## src/rtl/divu_pkg.sv

```systemverilog
// divu_pkg: shared definitions for the sequential unsigned divider.
//   state_t   - FSM states of divu_seq (IDLE, RUN, DONE)
//   cnt_width - width of the iteration counter for a dividend of n bits
package divu_pkg;

    typedef enum logic [1:0] {
        IDLE = 2'd0,
        RUN  = 2'd1,
        DONE = 2'd2
    } state_t;

    // The counter must hold the value n itself, hence n+1 distinct codes.
    function automatic int cnt_width(input int n);
        return (n < 1) ? 1 : $clog2(n + 1);
    endfunction

endpackage

```

## src/rtl/subu.sv

```systemverilog
// subu: combinational unsigned subtractor.
//   a    [L1-1:0]  minuend
//   b    [L2-1:0]  subtrahend, zero-extended to the minuend width
//   diff [L1:0]    a - b; diff[L1] is the borrow (set when a < b)
module subu #(
    parameter int L1 = 8,
    parameter int L2 = 8
) (
    input  logic [L1-1:0] a,
    input  logic [L2-1:0] b,
    output logic [L1:0]   diff
);

    assign diff = {1'b0, a} - (L1 + 1)'(b);

endmodule

```

## src/rtl/divu_seq.sv

```systemverilog
// divu_seq: sequential unsigned restoring divider, one quotient bit per clock.
//   clk      - system clock, rising edge
//   rst_n    - asynchronous active-low reset
//   start    - request a division (ignored while busy)
//   in1      - dividend [L1-1:0], captured on accepted start
//   in2      - divisor  [L2-1:0], captured on accepted start
//   busy     - high while iterations are running
//   done     - one-cycle pulse when quot/rem/div_zero are valid
//   quot     - quotient  [L1-1:0], loaded only on entry to DONE
//   rem      - remainder [L2-1:0], loaded only on entry to DONE
//   div_zero - set together with done when the divisor was zero
module divu_seq
    import divu_pkg::*;
#(
    parameter int L1 = 8,
    parameter int L2 = 8
) (
    input  logic          clk,
    input  logic          rst_n,
    input  logic          start,
    input  logic [L1-1:0] in1,
    input  logic [L2-1:0] in2,
    output logic          busy,
    output logic          done,
    output logic [L1-1:0] quot,
    output logic [L2-1:0] rem,
    output logic          div_zero
);

    localparam int CW = cnt_width(L1);

    state_t        state;
    logic [L1-1:0] dvd;      // dividend, consumed MSB first
    logic [L2-1:0] dvs;      // captured divisor
    logic [L2:0]   pr;       // partial remainder
    logic [L1-1:0] q;        // quotient shift register
    logic [CW-1:0] cnt;

    logic [L2:0]   shifted;
    logic [L2+1:0] diff;
    logic          borrow;
    logic [L2:0]   pr_next;
    logic [L1-1:0] q_next;

    // pr is always below the divisor, so its shift into L2+1 bits never overflows.
    assign shifted = (pr << 1) | (L2 + 1)'(dvd[L1-1]);

    subu #(
        .L1(L2 + 1),
        .L2(L2)
    ) u_subu (
        .a   (shifted),
        .b   (dvs),
        .diff(diff)
    );

    assign borrow  = diff[L2+1];
    assign pr_next = borrow ? shifted : diff[L2:0];
    assign q_next  = (q << 1) | L1'(!borrow);

    always_ff @(posedge clk or negedge rst_n) begin
        if (!rst_n) begin
            state    <= IDLE;
            busy     <= 1'b0;
            done     <= 1'b0;
            quot     <= '0;
            rem      <= '0;
            div_zero <= 1'b0;
            dvd      <= '0;
            dvs      <= '0;
            pr       <= '0;
            q        <= '0;
            cnt      <= '0;
        end else begin
            case (state)
                IDLE, DONE: begin
                    done  <= 1'b0;
                    state <= IDLE;
                    if (start) begin
                        dvd <= in1;
                        dvs <= in2;
                        pr  <= '0;
                        q   <= '0;
                        cnt <= CW'(L1);
                        if (in2 == '0) begin
                            state    <= DONE;
                            done     <= 1'b1;
                            div_zero <= 1'b1;
                            quot     <= '1;
                            rem      <= '0;
                        end else begin
                            state    <= RUN;
                            busy     <= 1'b1;
                            div_zero <= 1'b0;
                        end
                    end
                end
                RUN: begin
                    dvd <= dvd << 1;
                    pr  <= pr_next;
                    q   <= q_next;
                    cnt <= cnt - CW'(1);
                    // Last iteration: publish results from the same-cycle next values.
                    if (cnt == CW'(1)) begin
                        state <= DONE;
                        busy  <= 1'b0;
                        done  <= 1'b1;
                        quot  <= q_next;
                        rem   <= pr_next[L2-1:0];
                    end
                end
                default: begin
                    state <= IDLE;
                    busy  <= 1'b0;
                    done  <= 1'b0;
                end
            endcase
        end
    end

endmodule
```

## config.mk

```make
export PLATFORM = ihp-sg13g2
export DESIGN_NAME = divu_seq
export DESIGN_NICKNAME = d
export VERILOG_FILES = /design/src/rtl/divu_pkg.sv /design/src/rtl/subu.sv /design/src/rtl/divu_seq.sv
export SDC_FILE = /design/constraint.sdc
export NUM_CORES = 1
export LEC_CHECK = 0
export BUFFER_PORTS_ARGS = -buffer_cell sg13g2_buf_1
export CORE_ASPECT_RATIO = 1.75
export CORE_UTILIZATION = 43
export CTS_CLUSTER_SIZE = 7
export DETAILED_ROUTE_END_ITERATION = 10
export GPL_TIMING_DRIVEN = 0
export SYNTH_ARGS = -nofsm -noshare
export SYNTH_HDL_FRONTEND = slang
export SYNTH_HIERARCHICAL = 1
export SYNTH_SLANG_ARGS = --single-unit
```

## constraint.sdc

```tcl
create_clock -name clk -period 2.31 [get_ports clk]
set_input_delay 0.3465 -clock clk [delete_from_list [all_inputs] [get_ports clk]]
set_output_delay 0.3465 -clock clk [all_outputs]
set_load 0.005 [all_outputs]
```

After elaboration in Yosys (flattened, before gate mapping)
Cells that the tools add are included.
{"block": "op_classes", "add_sub_neg": 2, "mul": 0, "div_mod_pow": 0, "magnitude_cmp": 0, "n_eq_ne": 7, "n_shift": 0, "n_mux": 29, "n_bitwise": 2, "n_reduce_logical": 9}
{"cell": "$mux W8", "count": 9}
{"cell": "$pmux W8 S2", "count": 4}
{"cell": "$pmux W7 S2", "count": 1}
{"cell": "$sub A9 B8 Y10", "count": 1}
{"cell": "$or A9 B1 Y9", "count": 1}
{"cell": "$logic_not A8 Y1", "count": 1}
{"cell": "$ne A2 B2 Y1 const B", "count": 4}
{"cell": "$or A8 B1 Y8", "count": 1}
{"cell": "$pmux W4 S2", "count": 1}
{"cell": "$mux W7", "count": 1}
{"cell": "$mux W1", "count": 6}
{"cell": "$mux W2", "count": 3}
{"cell": "$eq A4 B1 Y1 const B", "count": 1}
{"cell": "$mux W4", "count": 1}
{"cell": "$pmux W1 S2", "count": 2}
{"cell": "$pmux W2 S2", "count": 1}
{"cell": "$reduce_and A2 Y1", "count": 2}
{"cell": "$reduce_and A4 Y1", "count": 1}
{"cell": "$sub A4 B1 Y4 const B", "count": 1}
{"cell": "$reduce_and A3 Y1", "count": 1}
{"cell": "$eq A2 B1 Y1 const B", "count": 1}
{"cell": "$eq A2 B2 Y1 const B", "count": 1}
{"cell": "$logic_not A2 Y1", "count": 1}
{"cell": "$reduce_bool A2 Y1", "count": 1}
{"cell": "2 further kinds", "count": 2}
{"block": "totals", "ff_bits": 56, "latchBits": 0, "mem_bits_rw": 0, "mem_bits_ro": 0, "input_bits": 19, "out_inout_bits": 19, "elab_cells": 60, "memories": 0}

Longest topological paths before layout
Gate-level depths: netlist (run 1).
{"block": "depth", "ltp_word": 6, "ltp_mapped": 11}

By module
The synthesis (run 1) kept the hierarchy.
{"module": "divu_seq", "n_inst": 1, "cells_each": 224, "area_each_um2": 4426.7}
{"module": "subu", "n_inst": 1, "cells_each": 66, "area_each_um2": 689.5}

Least setup slack after synthesis (run 1)
Ideal clock, no wire load.
{"block": "synth_path", "path_type": "reg-to-reg", "start": "reg dvs[0]", "end": "reg rem[6]", "arrival_time_ns": 1.538, "setup_slack_ns": 0.650, "stages_incl_launch_ff": 12, "synth_period_minus_slack_ns": 1.660, "cell_sequence": "dfrbpq_1 -> nor2b_2 -> o21ai_1 -> a21o_2 -> a221oi_1 -> o21ai_1 -> and2_1 -> a221oi_1 -> buf_2 -> mux2_1 -> nand2_1 -> o21ai_1"}
{"block": "synth_between", "elab_chain_cells": 4}
{"element": "start, declared", "line_no": "divu_seq.sv:34", "rtl": "logic [L2-1:0] dvs;"}
{"element": "start signal, assigned", "line_no": "divu_seq.sv:81", "rtl": "dvs <= in2;"}
{"element": "$sub A9 B8 Y10", "line_no": "subu.sv:14", "rtl": "assign diff = {1'b0, a} - (L1 + 1)'(b);"}
{"element": "named net diff[9]", "line_no": "divu_seq.sv:40", "rtl": "logic [L2+1:0] diff;"}
{"element": "$mux W8", "line_no": "divu_seq.sv:58", "rtl": "assign pr_next = borrow ? shifted : diff[L2:0];"}
{"element": "$mux W8", "line_no": "divu_seq.sv:104", "rtl": "if (cnt == CW'(1)) begin"}
{"element": "$pmux W8 S2", "line_no": "divu_seq.sv:75", "rtl": "case (state)"}
{"element": "end signal, assigned", "line_no": "divu_seq.sv:109", "rtl": "rem <= pr_next[L2-1:0];"}
{"element": "end, declared", "line_no": "divu_seq.sv:26", "rtl": "output logic [L2-1:0] rem,"}
The timed path passes the listed nets, and every way through them passes these cells. The select of a mux whose other input is x is not followed.
A chain may end at the register's enable or synchronous reset.

Worst setup path in the final report (run 1)
{"block": "layout_path", "start": "reg dvs[0]", "end": "reg rem[2]"}
The elaborated chain is that of the path after synthesis.

==> impl_metrics.csv, run 1 <==
group,metric,value,unit
cts,cts_setup_buffers,0,
detailed_routing,wirelength,9293,microns
floorplanning,die_h,177.3,microns
cts,clk_path_buf_depth,2,
cts,ctsHtreeMaxLevel,3,
critical_path,path_max_fanout,8,
detailed_routing,num_vias,2112,
floorplanning,row_count,37,
critical_path,r2r-start,"dvs[0]",
run,max_cap_viol_count,0,
hold_path,min_path_cells,2,
timing,fmax,491.7,MHz
detailed_routing,drtIter0Drc,100,
hold_path,min_from,"rem[6]",
cells_and_area,fillers,667,
detailed_routing,wl_metal2,5599,microns
detailed_routing,dr_wl_metal4,133,microns
cts,cts.repair.resized,0,
floorplanning,core_area,0.01128,sq mm
timing,setup_viol,0,
synth,syn-cell-area,0.004977,sq mm
detailed_routing,firstDrtPassIters,4,
critical_path,crit_path_start_kind,"flip-flop",
critical_path,worst_setup_path_end_kind,"flip-flop",
timing,layout_setup_ws,276.3,ps
critical_path,critPathKind,"flip-flop to flip-flop",
synth,yosys_warnings,4,
cts,clock_latency,180,ps
timing,maxSlewHeadroom,86.91,%
critical_path,cp.arrival,2080,ps
timing,worst_pin_slew,328.2,ps
cells_and_area,area_growth,12.72,%
floorplanning,die-area,0.02063,sq mm
synth,synth_nets,297,
critical_path,worst_path_most_repeated_cell,"o21ai_1",
timing,report.final.hold_viol_count,0,
detailed_routing,ant_nets,0,
cts,clock_sinks,55,
cells_and_area,nets,365,
timing,maxSlewViolCount,0,
grt,grt_pass1_wl,14850,microns
place,place_ws,192.6,ps
place,hpwl,7214,microns
synth,postSynthAreaPerCell,17.90,sq um
floorplanning,ioPinCount,38,
timing,whs,284.8,ps
timing,drv_fanout,0,
grt,antenna_found_initial,0,
detailed_routing,dr_wl_metal3,3560,microns
power,p_leak,382.0,nW
timing,fin_skew,2.350,ps
timing,post-route-period-util,88.04,%
critical_path,setup.worst_path.start,"dvs[0]",
cts,cts_tree,"built",
grt,grt_usage,6.656,%
detailed_routing,vias_per_cell,6.122,
place,port_buffers,37,
critical_path,rr_worst_depth,12,
place,place_congestion,0.4953,
grt,grt_max_degree,9,
critical_path,required,2360,ps
floorplanning,fp.dieW,116.3,microns
detailed_routing,drc_errors,0,
floorplanning,start_util,44.13,%
cts,cts_buffers,9,
grt,grt_remaining_overflow,0,
power,p_per_area,734.3,mW/mm^2
cts,hold_buffers,0,
detailed_routing,drt-wirelength-per-cell,26.94,microns
cts,clk_pin_slew_worst_paths,30,ps
cells_and_area,antenna_cells,0,
cells_and_area,drive_above_1_share,9.275,%
cells_and_area,instances_no_fill,345,
power,ir_drop,5268,uV
timing,tns,0,ps
floorplanning,nWellTaps,0,
timing,period_needed,2034,ps
synth,synthCells,278,
critical_path,cp_cell_sequence,"nor2b_2 > o21ai_1 > a21o_2 > a221oi_1 > o21ai_1 > and2_1 > a221oi_1 > buf_2 > buf_2 > mux2_1 > nand2_1 > o21ai_1",
timing,rsz0062_at_grt,"no",
hold_path,hold_class,"flip-flop to flip-flop",
place,dp.cells,335,
cts,root_buffer,"buf_8",
critical_path,cpPeakStageDelay,280,ps
status,outcome,"finished clean",
grt,grt_pass1_vias,2220,
power,total_power,4.120,mW
critical_path,critPathSlowestCell,"a221oi_1",
-- where the power goes --
group	internal (mW)	switching (mW)
clock network	0.288	0.226
logic	0.763	0.730
registers	1.90	0.210
total	2.95	1.16
-- sequential cells by signal, summed over array words and instances, names as in the netlist --
signal / flops
rem: 8
state: 1
done: 1
busy: 1
div_zero: 1
dvs: 8
quot: 8
pr: 8
cnt: 4
dvd: 8
q: 7
-- routing by layer --
metal	track usage [%]	part of all wire (%)	vias to the layer above
Metal2	19.18	60	976
Metal1	-	-	1110
Metal4	0	1.4	0
Metal5	0	0	-
Metal3	8.900	38	26
-- area by class of cell --
class | instances | area [sq um] | area share [%]
inverter | 19 | 110.7 | 1.973
multi-input combinational | 189 | 1954 | 34.83
timing repair buffer | 57 | 415.5 | 7.406
clock inverter | 1 | 5.443 | 0.09702
buffer | 15 | 217.7 | 3.881
clock buffer | 9 | 212.3 | 3.784
sequential | 55 | 2694 | 48.03
-- path summary, 6_finish.rpt --
| check | to | slack [ps] |
|---|---|---|
| worst max-delay path | rem[2] | 280 |
| worst min-delay path | rem[6] | 280 |
| worst max register to register | rem[2] | 280 |
| worst min register to register | rem[6] | 280 |
| max in group asynchronous | dvd[2] | 1200 |
| min in group asynchronous | quot[6] | 550 |
-- worst max-delay path: cells and delay by family, from the launching register on --
| kind | cells | cell delay [ps] |
|---|---|---|
| AO/OA/AOI/OAI | 6 | 950 |
| buffers and inverters | 2 | 280 |
| multiplexers | 1 | 140 |
| flip-flops | 1 | 200 |
| AND/OR/NAND/NOR | 3 | 320 |
-- cells in the final DEF (no fill, tap or decap), types with 5 or more instances in the layout --
cell / instances
nand2_1: 48
dfrbpq_1: 55
mux2_1: 22
buf_2: 6
buf_1: 59
a21oi_1: 12
inv_1: 18
buf_8: 11
a22oi_1: 11
xnor2_1: 9
nor2b_1: 5
o21ai_1: 20
nand2b_1: 9
nand3_1: 10
and2_1: 6
nor2_1: 14
-- metrics by stage --
step                      util [%]  instance area (sq um)
after CTS                    49.73                   5608
after global placement       46.51                   5245
final                        49.74                   5610
after detailed placement     47.80                   5391
after global routing         49.74                   5610
after floorplan                  -                   4977
(Power assumes the default switching activity.)
==> run 2, diff against run 1 <==
- SETUP_SLACK_MARGIN: default -> 0.4
==> impl_metrics.csv, run 2 (synthesis results as in run 1) <==
group,metric,value,unit
cells_and_area,mostFrequentLayoutCell,"buf_1",
hold_path,hold_end,"rem[3]",
place,hpwl,7214,microns
cells_and_area,instances_no_fill,353,
floorplanning,die-area,0.02063,sq mm
cts,clock_latency,180,ps
place,port_buffers,37,
timing,fmax,565.7,MHz
timing,maxSlewHeadroom,87.20,%
cells_and_area,fillers,665,
floorplanning,fp.dieW,116.3,microns
detailed_routing,drt-wirelength-per-cell,26.53,microns
timing,tns,0,ps
timing,drv_fanout,0,
floorplanning,row_count,37,
timing,fin_skew,2.746,ps
grt,grt_pass1_vias,2219,
detailed_routing,wirelength,9365,microns
detailed_routing,ant_nets,0,
cts,hold_buffers,0,
cts,ctsHtreeMaxLevel,3,
power,power_frac_seq,50.4,%
power,swShare,28.13,%
status,outcome,"finished clean",
power,p_sw,1.183,mW
power,p_leak,378.1,nW
timing,period_needed,1768,ps
cts,clock_sinks,55,
hold_path,min_from,"rem[3]",
cts,cts_buffers,9,
cells_and_area,nets,373,
hold_path,min_path_cells,2,
critical_path,worst_setup_path_end_kind,"flip-flop",
critical_path,rr_worst_depth,13,
power,combPwrFrac,37.4,%
detailed_routing,drc_errors,0,
critical_path,required,2350,ps
cells_and_area,final_cell_mix,"66 x buf_1, 53 x dfrbpq_1, 48 x nand2_1, 22 x mux2_1, 20 x o21ai_1",
cells_and_area,area_growth,14.29,%
timing,post-route-period-util,76.53,%
critical_path,cp.arrival,1810,ps
cts,cts_tree,"built",
critical_path,path_max_fanout,4,
power,p_per_area,739.2,mW/mm^2
critical_path,rrSetupSlack,540,ps
timing,worst_pin_slew,320.9,ps
detailed_routing,highest_layer,"Metal4",
floorplanning,core_area,0.01128,sq mm
grt,antenna_found_initial,0,
power,pwr-share-clk,12.2,%
timing,rsz0062_at_grt,"no",
power,ir_drop,5271,uV
critical_path,crit_path_start_kind,"flip-flop",
floorplanning,die_h,177.3,microns
detailed_routing,drtIter0Drc,127,
grt,grt_usage,6.651,%
place,dp.cells,335,
power,power.internal,3.021,mW
detailed_routing,wl_metal2,5597,microns
detailed_routing,firstDrtPassIters,4,
timing,setup_viol,0,
run,max_cap_viol_count,0,
grt,grt_remaining_overflow,0,
cts,clk_path_buf_depth,2,
grt,grt_pass1_wl,14820,microns
floorplanning,start_util,44.13,%
cells_and_area,antenna_cells,0,
critical_path,r2r-start,"dvs[1]",
detailed_routing,dr_wl_metal4,179,microns
detailed_routing,dr_wl_metal3,3588,microns
hold_path,hold_class,"flip-flop to flip-flop",
timing,maxSlewViolCount,0,
cts,clk_pin_slew_worst_paths,30,ps
grt,grt_max_degree,9,
critical_path,r2r-end,"rem[6]",
place,place_congestion,0.4953,
detailed_routing,vias_per_cell,6.108,
detailed_routing,num_vias,2156,
cells_and_area,drive_above_1_share,9.915,%
floorplanning,ioPinCount,38,
cts,root_buffer,"buf_8",
timing,report.final.hold_viol_count,0,
critical_path,critPathKind,"flip-flop to flip-flop",
floorplanning,nWellTaps,0,
run 2: changes by cell type in the layout (fill, tap and decap cells not counted), sizes merged:
| cell | delta |
|---|---|
| buf | +8 |
run 2: worst max path at each step:
stage,startpoint,end,slack [ps],cells past startpoint
global placement,rst_n,dvs[3],370,1
global route,dvs[0],rem[3],390,13
finish,dvs[1],rem[6],540,13
detailed placement,dvs[0],rem[2],190,12
CTS,dvs[0],rem[2],400,13
floorplan,dvs[0],rem[4],650,11
run 2: critical path, cell delays in order, from the launching register on:
cell and delay [ps]:
dfrbpq_2 190, nor2b_2 110, o21ai_1 100, a21o_2 170, a221oi_1 140, buf_2 120, o21ai_1 70, and2_1 100
a221oi_1 130, buf_2 120, buf_1 80, mux2_1 100, nand2_1 90, o21ai_1 100
run 2: metrics by stage:
stage | total power, mW | setup WS, ps | cell area (sq um) | util, % | hold slack, ps
after floorplan | 3.191 | 649.7 | 4977 | - | 262.3
after global placement | 3.525 | 369.2 | 5245 | 46.51 | 271.3
after detailed placement | 3.619 | 192.6 | 5391 | 47.80 | 277.3
after CTS | 4.166 | 402.0 | 5625 | 49.87 | 288.1
after global routing | 4.475 | 391.5 | 5688 | 50.43 | 299.9
final | 4.204 | 542.1 | 5688 | 50.43 | 284.1
run 2: layout make-up:
cell class / instances / area, sq um / share of cell area (%)
flip-flops and latches: 55 / 2698 / 47.43
multi-input cells: 189 / 1954 / 34.35
repair buffers: 65 / 489.9 / 8.612
plain buffers: 15 / 217.7 / 3.828
clock buffers: 9 / 212.3 / 3.732
inverters: 19 / 110.7 / 1.946
clock inverters: 1 / 5.443 / 0.09569
run 2: layer usage:
layer	global-route usage (%)	vias to the layer above
Metal5	0	-
Metal4	0	0
Metal3	8.882	35
Metal2	19.18	996
Metal1	-	1125
run 2: repair_timing:
item	CTS	global route
setup buffers	1	7
resized for setup	2	3
setup endpoints to repair	13	15
pin swaps	1	3
run 2: power groups by stage:
stage	clock (mW)	sequential, mW	combinational, mW
after CTS	0.522	2.12	1.53
after floorplan	0	2.07	1.12
after global placement	0	2.12	1.40
after global routing	0.549	2.16	1.76
final	0.513	2.12	1.57
after detailed placement	0	2.13	1.49
==> run 3, diff against run 2 <==
- PLACE_DENSITY: default -> 0.66
- clock period: 2.31 -> 1.49 ns (I/O delays scaled with it)
==> impl_metrics.csv, run 3 (synthesis results as in run 1) <==
group,metric,value,unit
floorplanning,start_util,44.13,%
grt,grt_max_degree,9,
power,total_power,7.521,mW
hold_path,min_path_cells,3,
timing,fin_skew,2.849,ps
power,p_per_area,1164,mW/mm^2
detailed_routing,num_vias,2415,
critical_path,path_depth,21,
place,place_ws,-632.8,ps
floorplanning,ioPinCount,38,
floorplanning,fp.dieW,116.3,microns
timing,report.final.hold_viol_count,0,
grt,grt_usage,7.296,%
detailed_routing,wirelength,10630,microns
status,violations,"setup timing",
cells_and_area,antenna_cells,0,
detailed_routing,drtIter0Drc,133,
grt,grt_pass1_vias,2417,
cts,hold_buffers,0,
cts,cts_buffers,9,
status,outcome,"finished, violations left",
timing,worst_pin_slew,239.0,ps
detailed_routing,vias_per_cell,5.948,
critical_path,cp_cell_sequence,"nor2b_2 > o21ai_1 > buf_1 > buf_2 > buf_2 > buf_1 > buf_1 > buf_1 > buf_1 > buf_1 > buf_1 > buf_2 > buf_2 > buf_2 > buf_2 > buf_2 > buf_2 > xnor2_1 > mux2_1 > nand2_2 > o21ai_1",
critical_path,critPathKind,"flip-flop to flip-flop",
timing,post-route-period-util,139.2,%
timing,drv_fanout,0,
floorplanning,row_count,37,
cells_and_area,drive_above_1_share,22.41,%
cts,root_buffer,"buf_8",
cells_and_area,area_growth,29.78,%
cts,clock_sinks,55,
detailed_routing,drc_errors,0,
critical_path,cpPeakStageDelay,190,ps
cells_and_area,final_core_util,57.27,%
power,ir_drop,11750,uV
timing,tns,-7697,ps
place,place_congestion,0.4921,
grt,grt_pass1_wl,16370,microns
critical_path,cp.buffers_inverters,15,
hold_path,hold_class,"input pin to flip-flop",
timing,rsz0062_at_grt,"yes",
power,p_leak,349.9,nW
critical_path,worst_setup_path_end_kind,"flip-flop",
floorplanning,die_h,177.3,microns
critical_path,critPathSlowestCell,"dfrbpq_2",
critical_path,cp.arrival,2120,ps
critical_path,path_max_fanout,3,
place,hpwl,7203,microns
cts,clock_latency,180,ps
cts,cts_tree,"built",
place,dpl-instance-area,0.005414,sq mm
cts,ctsHtreeMaxLevel,3,
timing,setup_viol,18,
floorplanning,nWellTaps,0,
cells_and_area,stdcell_area,0.006459,sq mm
floorplanning,die-area,0.02063,sq mm
detailed_routing,ant_nets,0,
timing,fmax,482.1,MHz
detailed_routing,firstDrtPassIters,4,
timing,maxSlewHeadroom,90.47,%
place,port_buffers,37,
run,max_cap_viol_count,0,
floorplanning,core_area,0.01128,sq mm
critical_path,rr_worst_depth,21,
cells_and_area,nets,426,
timing,layout_setup_ws,-584.2,ps
grt,antenna_found_initial,0,
cts,clk_pin_slew_worst_paths,30,ps
cells_and_area,mostFrequentLayoutCell,"buf_1",
cells_and_area,final_cell_mix,"83 x buf_1, 51 x dfrbpq_1, 35 x nand2_1, 31 x buf_2, 22 x mux2_1",
timing,maxSlewViolCount,0,
grt,grt_remaining_overflow,0,
critical_path,crit_family,"buffers and inverters",
critical_path,worst_path_most_repeated_cell,"buf_2",
critical_path,required,1540,ps
detailed_routing,drt-wirelength-per-cell,26.18,microns
cts,clk_path_buf_depth,2,
timing,period_needed,2074,ps
critical_path,crit_path_start_kind,"flip-flop",
run 3: cell types whose count changed in the layout (fill, tap and decap cells not counted), moves of 2 or more:
cell      before  now
buf_1         66   83
buf_16         1    5
buf_2          6   31
buf_8         12   18
dfrbpq_1      53   51
dfrbpq_2       2    4
nand2_1       48   35
nand2_2        0   13
nor2_1        14   12
nor2_2         2    4
nor4_1         3    1
nor4_2         0    2
run 3: worst paths after layout:
check | start | slack, ps | to
worst min-delay path | in1[0] | 240 | dvd[0]
min in group asynchronous | rst_n | 420 | quot[6]
worst max-delay path | dvs[1] | -580 | rem[2]
worst max register to register | dvs[1] | -580 | rem[2]
max in group asynchronous | rst_n | 510 | busy
worst min register to register | rem[1] | 280 | rem[1]
run 3: report_power, final:
| part | internal [mW] | switching, mW | total, mW |
|---|---|---|---|
| Sequential | 2.96 | 0.341 | 3.30 |
| Clock | 0.447 | 0.346 | 0.793 |
| Combinational | 1.91 | 1.51 | 3.43 |
| Total | 5.32 | 2.20 | 7.52 |
run 3: per-stage QoR:
stage | hold WS, ps | instances
2_1_floorplan | 262.3 | 278
3_3_place_gp | 269.8 | 315
3_5_place_dp | 276.0 | 336
4_1_cts | 231.8 | 392
5_1_grt | 251.0 | 406
6_report | 240.8 | 406
run 3: area by class of cell:
cell class / instances / area (sq um)
inverters: 19 / 110.7
flip-flops and latches: 55 / 2702
clock buffers: 9 / 212.3
fillers: 595 / 4819
clock inverters: 1 / 5.443
multi-input cells: 189 / 2034
plain buffers: 15 / 268.5
repair buffers: 118 / 1127
run 3: routing by layer:
metal,routed length [microns],GRT usage (%),up-vias,share of wire (%)
Metal1,-,-,1234,-
Metal3,3736,9.259,76,35
Metal4,553,0.6300,0,5.2
Metal5,0,0,-,0
Metal2,6341,21.07,1105,60
run 3: worst reg2reg max path, stage by stage (launching register included):
cell and delay [ps]:
dfrbpq_2 190, nor2b_2 90, o21ai_1 160, buf_1 120, buf_2 80, buf_2 60
buf_1 60, buf_1 70, buf_1 80, buf_1 80, buf_1 80, buf_1 80
buf_2 70, buf_2 70, buf_2 70, buf_2 70, buf_2 60, buf_2 70
xnor2_1 100, mux2_1 140, nand2_2 70, o21ai_1 90
run 3: timing repair:
item,4_1_cts,5_1_grt
pin swaps,9,17
hold endpoints to repair,0,0
endpoints found under the setup margin,38,36
setup buffers,46,14
resized for setup,35,38
